[config.mk]
export PLATFORM = asap7
export DESIGN_NAME = ip_amba_ahb5_wait_state_slave
export DESIGN_NICKNAME = d
export VERILOG_FILES = /design/src/rtl/ip_amba_ahb5_pkg.sv /design/src/rtl/ip_amba_ahb5_excl_monitor.sv /design/src/rtl/ip_amba_ahb5_wait_state_slave.sv
export SDC_FILE = /design/constraint.sdc
export NUM_CORES = 2
export LEC_CHECK = 0
export ABC_AREA = 1
export BUFFER_PORTS_ARGS = -buffer_cell BUFx2_ASAP7_75t_R
export CORE_MARGIN = 0.5
export CORE_UTILIZATION = 40
export CORNER = BC
export DETAILED_ROUTE_END_ITERATION = 10
export SLEW_MARGIN = 20
export SYNTH_ARGS = -nofsm -noshare
export SYNTH_HDL_FRONTEND = slang
export SYNTH_SLANG_ARGS = --single-unit
[constraint.sdc]
# times in ps, capacitances in fF
create_clock -name HCLK -period 5260 [get_ports HCLK]
set_input_delay 1052 -clock HCLK [delete_from_list [all_inputs] [get_ports HCLK]]
set_output_delay 1052 -clock HCLK [all_outputs]
set_load 5 [all_outputs]
[src/rtl/ip_amba_ahb5_pkg.sv]
// Shared AHB5 encodings, responder FSM states and byte-lane strobe helper.
package ip_amba_ahb5_pkg;

  localparam logic [1:0] HTRANS_IDLE   = 2'd0;
  localparam logic [1:0] HTRANS_BUSY   = 2'd1;
  localparam logic [1:0] HTRANS_NONSEQ = 2'd2;
  localparam logic [1:0] HTRANS_SEQ    = 2'd3;

  localparam logic [2:0] HSIZE_BYTE = 3'd0;
  localparam logic [2:0] HSIZE_HALF = 3'd1;
  localparam logic [2:0] HSIZE_WORD = 3'd2;

  localparam logic HRESP_OKAY  = 1'b0;
  localparam logic HRESP_ERROR = 1'b1;

  typedef enum logic [1:0] {
    ST_IDLE,
    ST_WAIT,
    ST_ERR1,
    ST_ERR2
  } ahb_state_e;

  function automatic logic trans_active(input logic [1:0] htrans);
    case (htrans)
      HTRANS_NONSEQ, HTRANS_SEQ: trans_active = 1'b1;
      HTRANS_IDLE, HTRANS_BUSY:  trans_active = 1'b0;
      default:                   trans_active = 1'b0;
    endcase
  endfunction

  // Little-endian lane map; only meaningful for aligned, legal sizes.
  function automatic logic [3:0] lane_strb(input logic [2:0] size, input logic [1:0] off);
    case (size)
      HSIZE_BYTE: lane_strb = 4'b0001 << off;
      HSIZE_HALF: lane_strb = off[1] ? 4'b1100 : 4'b0011;
      default:    lane_strb = 4'b1111;
    endcase
  endfunction

endpackage

[src/rtl/ip_amba_ahb5_excl_monitor.sv]
// One-entry exclusive-access monitor {valid, master, word index}.
module ip_amba_ahb5_excl_monitor #(
  parameter int unsigned AW = 6
) (
  input  logic          clk_i,
  input  logic          rst_i,
  input  logic          load_i,
  input  logic          wr_commit_i,
  input  logic [3:0]    master_i,
  input  logic [AW-1:0] idx_i,
  output logic          match_o
);

  logic          valid_q;
  logic [3:0]    master_q;
  logic [AW-1:0] idx_q;
  logic          hits_idx;

  assign hits_idx = valid_q && (idx_q == idx_i);
  assign match_o  = hits_idx && (master_q == master_i);

  always_ff @(posedge clk_i or posedge rst_i) begin
    if (rst_i) begin
      valid_q  <= 1'b0;
      master_q <= '0;
      idx_q    <= '0;
    end else if (load_i) begin
      valid_q  <= 1'b1;
      master_q <= master_i;
      idx_q    <= idx_i;
    end else if (wr_commit_i && hits_idx) begin
      valid_q  <= 1'b0;
    end
  end

endmodule

[src/rtl/ip_amba_ahb5_wait_state_slave.sv]
// AHB5 responder: word register array with programmable wait states.
// Optional exclusive-access support under IP_AMBA_AHB5_SLAVE_EXCL_EN.
module ip_amba_ahb5_wait_state_slave
  import ip_amba_ahb5_pkg::*;
#(
  parameter int unsigned DEPTH       = 64,
  parameter int unsigned WAIT_STATES = 1
) (
  input  logic        HCLK,
  input  logic        HRESET,
  input  logic        HSEL,
  input  logic [31:0] HADDR,
  input  logic [1:0]  HTRANS,
  input  logic        HWRITE,
  input  logic [2:0]  HSIZE,
  input  logic [2:0]  HBURST,
  input  logic [31:0] HWDATA,
  input  logic        HREADY,
`ifdef IP_AMBA_AHB5_SLAVE_EXCL_EN
  input  logic        HEXCL,
  input  logic [3:0]  HMASTER,
  output logic        HEXOKAY,
`endif
  output logic        HREADYOUT,
  output logic        HRESP,
  output logic [31:0] HRDATA
);

  localparam int unsigned AW = $clog2(DEPTH);

  ahb_state_e    state_q, state_d;
  logic [3:0]    cnt_q, cnt_d;
  logic [AW-1:0] idx_q, idx_d;
  logic [1:0]    off_q, off_d;
  logic [2:0]    size_q, size_d;
  logic          write_q, write_d;
  logic          active_q, active_d;
  logic [31:0]   mem_q [DEPTH];

  logic          capture, addr_err, done, commit;
  logic [3:0]    strb;
  logic          unused_hburst;

  assign unused_hburst = ^HBURST;
  assign capture = HSEL && HREADY && trans_active(HTRANS);
  assign addr_err = (HSIZE > HSIZE_WORD)
                 || ((HSIZE == HSIZE_HALF) && HADDR[0])
                 || ((HSIZE == HSIZE_WORD) && (HADDR[1:0] != 2'b00))
                 || (HADDR[31:AW+2] != '0);
  // A pending OKAY access completes in the first IDLE-state cycle after capture/WAIT.
  assign done = (state_q == ST_IDLE) && active_q;
  assign strb = lane_strb(size_q, off_q);

`ifdef IP_AMBA_AHB5_SLAVE_EXCL_EN
  logic       excl_q, excl_d;
  logic [3:0] master_q, master_d;
  logic       mon_match;

  ip_amba_ahb5_excl_monitor #(.AW(AW)) u_excl_monitor (
    .clk_i       (HCLK),
    .rst_i       (HRESET),
    .load_i      (done && !write_q && excl_q),
    .wr_commit_i (commit),
    .master_i    (master_q),
    .idx_i       (idx_q),
    .match_o     (mon_match)
  );

  assign commit  = done && write_q && (!excl_q || mon_match);
  assign HEXOKAY = done && excl_q && (!write_q || mon_match);

  always_ff @(posedge HCLK or posedge HRESET) begin
    if (HRESET) begin
      excl_q   <= 1'b0;
      master_q <= '0;
    end else begin
      excl_q   <= excl_d;
      master_q <= master_d;
    end
  end

  always_comb begin
    excl_d   = excl_q;
    master_d = master_q;
    if ((state_q == ST_IDLE || state_q == ST_ERR2) && capture) begin
      excl_d   = HEXCL;
      master_d = HMASTER;
    end
  end
`else
  assign commit = done && write_q;
`endif

  always_ff @(posedge HCLK or posedge HRESET) begin
    if (HRESET) begin
      state_q  <= ST_IDLE;
      cnt_q    <= '0;
      idx_q    <= '0;
      off_q    <= '0;
      size_q   <= '0;
      write_q  <= 1'b0;
      active_q <= 1'b0;
    end else begin
      state_q  <= state_d;
      cnt_q    <= cnt_d;
      idx_q    <= idx_d;
      off_q    <= off_d;
      size_q   <= size_d;
      write_q  <= write_d;
      active_q <= active_d;
    end
  end

  always_ff @(posedge HCLK or posedge HRESET) begin
    if (HRESET) begin
      for (int unsigned i = 0; i < DEPTH; i++) mem_q[i] <= '0;
    end else if (commit) begin
      for (int unsigned b = 0; b < 4; b++) begin
        if (strb[b]) mem_q[idx_q][8*b +: 8] <= HWDATA[8*b +: 8];
      end
    end
  end

  always_comb begin
    state_d  = state_q;
    cnt_d    = cnt_q;
    idx_d    = idx_q;
    off_d    = off_q;
    size_d   = size_q;
    write_d  = write_q;
    active_d = active_q;
    case (state_q)
      ST_WAIT: begin
        cnt_d = cnt_q - 4'd1;
        if (cnt_q == 4'd1) state_d = ST_IDLE;
      end
      ST_ERR1: state_d = ST_ERR2;
      default: begin
        // IDLE and ERR2 both drive HREADYOUT=1, so either may take a new address phase.
        if (HREADY) begin
          state_d  = ST_IDLE;
          active_d = 1'b0;
          if (capture) begin
            idx_d   = HADDR[AW+1:2];
            off_d   = HADDR[1:0];
            size_d  = HSIZE;
            write_d = HWRITE;
            if (addr_err) begin
              state_d = ST_ERR1;
            end else begin
              active_d = 1'b1;
              if (WAIT_STATES != 0) begin
                state_d = ST_WAIT;
                cnt_d   = 4'(WAIT_STATES);
              end
            end
          end
        end
      end
    endcase
  end

  always_comb begin
    HREADYOUT = 1'b1;
    HRESP     = HRESP_OKAY;
    HRDATA    = '0;
    case (state_q)
      ST_WAIT: HREADYOUT = 1'b0;
      ST_ERR1: begin
        HREADYOUT = 1'b0;
        HRESP     = HRESP_ERROR;
      end
      ST_ERR2: HRESP = HRESP_ERROR;
      default: if (active_q && !write_q) HRDATA = mem_q[idx_q];
    endcase
  end

endmodule
==> flow_summary.yaml <==
global_route:
  grt_pass1_wl_um: 82100
  grt_pass1_vias: 121200
  grt_overflow: 0
  grt_usage_pct: 13.45
  grt_max_degree: 144
pwr:
  power_frac_seq_pct: 25.0
  power.density_nw_per_um2: 1019
  p_leak_nw: 1235
  p_total_mw: 2.062
  p_sw_share_pct: 47.58
  pwr-share-clk_pct: 28.3
  ir_worst_vdd_uv: 754.5
  combinationalPowerShare_pct: 46.7
  internal_power_mw: 1.079
  power.switching_uw: 980.8
timing:
  tns_ps: 0
  skew_ps: 15.42
  relSlewSlack_pct: -36.20
  post-route-period-util_pct: 35.70
  report.final.hold_viol_count: 0
  rsz0062_at_grt: "no"
  slew_viol_final: 110
  finalCriticalPeriod_ps: 1878
  tightestPinTransition_ps: 435.8
  fmax_mhz: 532.5
  whs_ps: 42.39
  finalSetupViolations: 0
synthesis:
  synth_seq_cells: 2067
  yosysWarnings: 1
  synthesis.area_um2: 1943
  ys_seq_area_share_pct: 40.33
  synth_top_area_share_pct: 40.33
  postSynthAreaPerCell_um2: 0.1377
  synth.distinct_cells: 33
  ys_top_cells_by_area: "DFFASRHQNx1 40%, NAND2x1 21%, OR4x1 10%"
  synthCells: 14110
  yosysTopAreaCell: "DFFASRHQNx1"
setup_path:
  worstPathArrival_ps: 826
  critical_path_class: "reg2out"
  worstSetupEndpointType: "primary output"
  crit_fanout: 48
  crit_path_start_kind: "flip-flop"
  crit_required_ps: 4208
route:
  drt_iter0_markers: 3449
  firstDrtPassIters: 5
  wire_per_inst_um: 3.667
  wl_m2_um: 20010
  route.m4.wl_um: 7865
  wl_m3_um: 29720
  vias_per_cell: 8.951
  wirelength_um: 58530
  drcViolationCount: 0
  ant_nets: 0
  vias: 142900
clock_tree:
  clock-sinks: 2067
  holdBufCountCts: 0
  htree_num_levels: 3
  cts_tree: "built"
  cts_buffers: 118
  cts.path.max_buffers: 4
  postCtsSetupBuffers: 0
  clkLatencyLatePin_ps: 109
  cts.clk_slew.worst_paths_ps: 14
  cts-root-buf: "BUFx16f"
  cts_resized: 0
layout:
  final_util_pct: 41.90
  area_growth_pct: 4.157
  layout.nets: 15170
  final_cells: 15960
  antennaDiodeCount: 0
  drive_above_1_share_pct: 5.834
  n_fill_cell: 23430
run_status:
  outcome: "finished with violations"
  violations: "max-slew violations"
min_path:
  hold_path.class: "reg2reg"
die:
  dieArea_um2: 4998
  rows: 257
  initial_core_util_pct: 40.23
  core_um2: 4830
  die_w_um: 70.69
  dieHeight_um: 70.69
  ios: 111
place:
  dpl.cell_count: 15730
  gp_congestion: 0.5781
  dp_hpwl_um: 32620
  portBuffers: 106
run:
  maxCapViolCount: 0
## layer usage
| layer | share of wire (%) | GRT usage (%) | up-vias |
|---|---|---|---|
| M1 | - | - | 47960 |
| M2 | 34 | 31.06 | 83760 |
| M3 | 51 | 28.79 | 10600 |
| M4 | 13 | 4.206 | 527 |
| M5 | 1.6 | 1.400 | 10 |
| M6 | 0.014 | 0 | 0 |
| M7 | 0 | 0 | - |
## state kept, by name, indices dropped and copies added (netlist names)
signal,cells
mem_q,2048
idx_q,6
cnt_q,4
size_q,3
off_q,2
state_q,2
active_q,1
write_q,1
## final timing paths
kind | startpoint | endpoint | slack (ps) | cells after the start
hold reg to reg | cnt_q[3] | cnt_q[3] | 42 | 1
setup reg to reg | size_q[1] | mem_q[1746] | 4608 | 9
min in group asynchronous | HRESET | mem_q[1865] | 956 | 2
max in group asynchronous | HRESET | mem_q[308] | 3884 | 7
setup / recovery | idx_q[2] | HRDATA[29] | 3382 | 13
hold / removal | cnt_q[3] | cnt_q[3] | 42 | 1
## logic make-up (layout without fill, tap and decap cells)
| kind of cell | count (synthesis) | count (layout) | synth area share (%) |
|---|---|---|---|
| and+or+nand+nor | 7875 | 7875 | 40.46 |
| other | 1 | 2067 | 0.002251 |
| AOI/OAI and AO/OA | 2440 | 2440 | 11.65 |
| xor gates and xnor gates | 1 | 1 | 0.008255 |
| buffers and inverters | 1727 | 737 | 7.550 |
| DFF | 2067 | 2067 | 40.33 |
## through the flow
stage	area (um^2)	worst slack, ps
after floorplan	2033	194.5
after global placement	1952	3529
after detailed placement	1953	3533
after CTS	2019	3395
after global routing	2024	3362
final	2024	3382
## synth_stat cells, drive strengths merged
library cell,instances
OR2,2
AO22,1
NAND2,4753
AOI21,34
AND2,103
AND3,30
OAI22,32
NAND3,929
AND4,1
XNOR2,1
DFFASRHQN,2067
BUF,1613
AO21,1980
TIEHI,1
OA21,95
INV,114
NOR3,1
OR4,1963
NOR2,93
OAI21,298
## worst max-delay path: stages, from the launching register on
cell and delay [ps]:
DFFASRHQNx1 68, INVx1 31, NOR2x2 87, BUFx3 58
BUFx3 53, BUFx3 50, BUFx6f 48, NAND3x1 41
NAND2x1 17, OAI21x1 22, NAND2x1 11, NOR2x1 10
AOI21x1 15, BUFx2 29
## placed cells by master, fill, tap and decap left out, types with 77 or more instances in the layout
cell         count
NAND2x1       4747
DFFASRHQNx1   2067
TIEHIx1       2067
AO21x1        1980
OR4x1         1962
NAND3x1        929
OAI21x1        298
BUFx3          210
BUFx2          119
BUFx24         110
AND2x2         100
OA21x2          95
NOR2x1          85
INVx1           77
## power by group through the flow
stage | clock (mW) | combinational (mW) | sequential, mW
after floorplan | 0 | 0.770 | 0.690
after global placement | 0 | 0.942 | 0.528
after detailed placement | 0 | 0.943 | 0.528
after CTS | 0.584 | 0.944 | 0.515
after global routing | 0.601 | 0.988 | 0.515
final | 0.583 | 0.963 | 0.515
## area by class of cell
class | instances | area (um^2) | area share [%]
Clock buffer | 177 | 61.16 | 3.022
Clock inverter | 35 | 4.345 | 0.2147
Inverter | 114 | 5.715 | 0.2824
Multi-Input combinational cell | 10320 | 1013 | 50.07
Sequential cell | 2067 | 783.6 | 38.72
Tap cell | 773 | 22.54 | 1.114
Tie cell | 2067 | 90.41 | 4.468
Timing Repair Buffer | 411 | 42.75 | 2.112
Note: power is estimated with default switching activity, not from simulation.
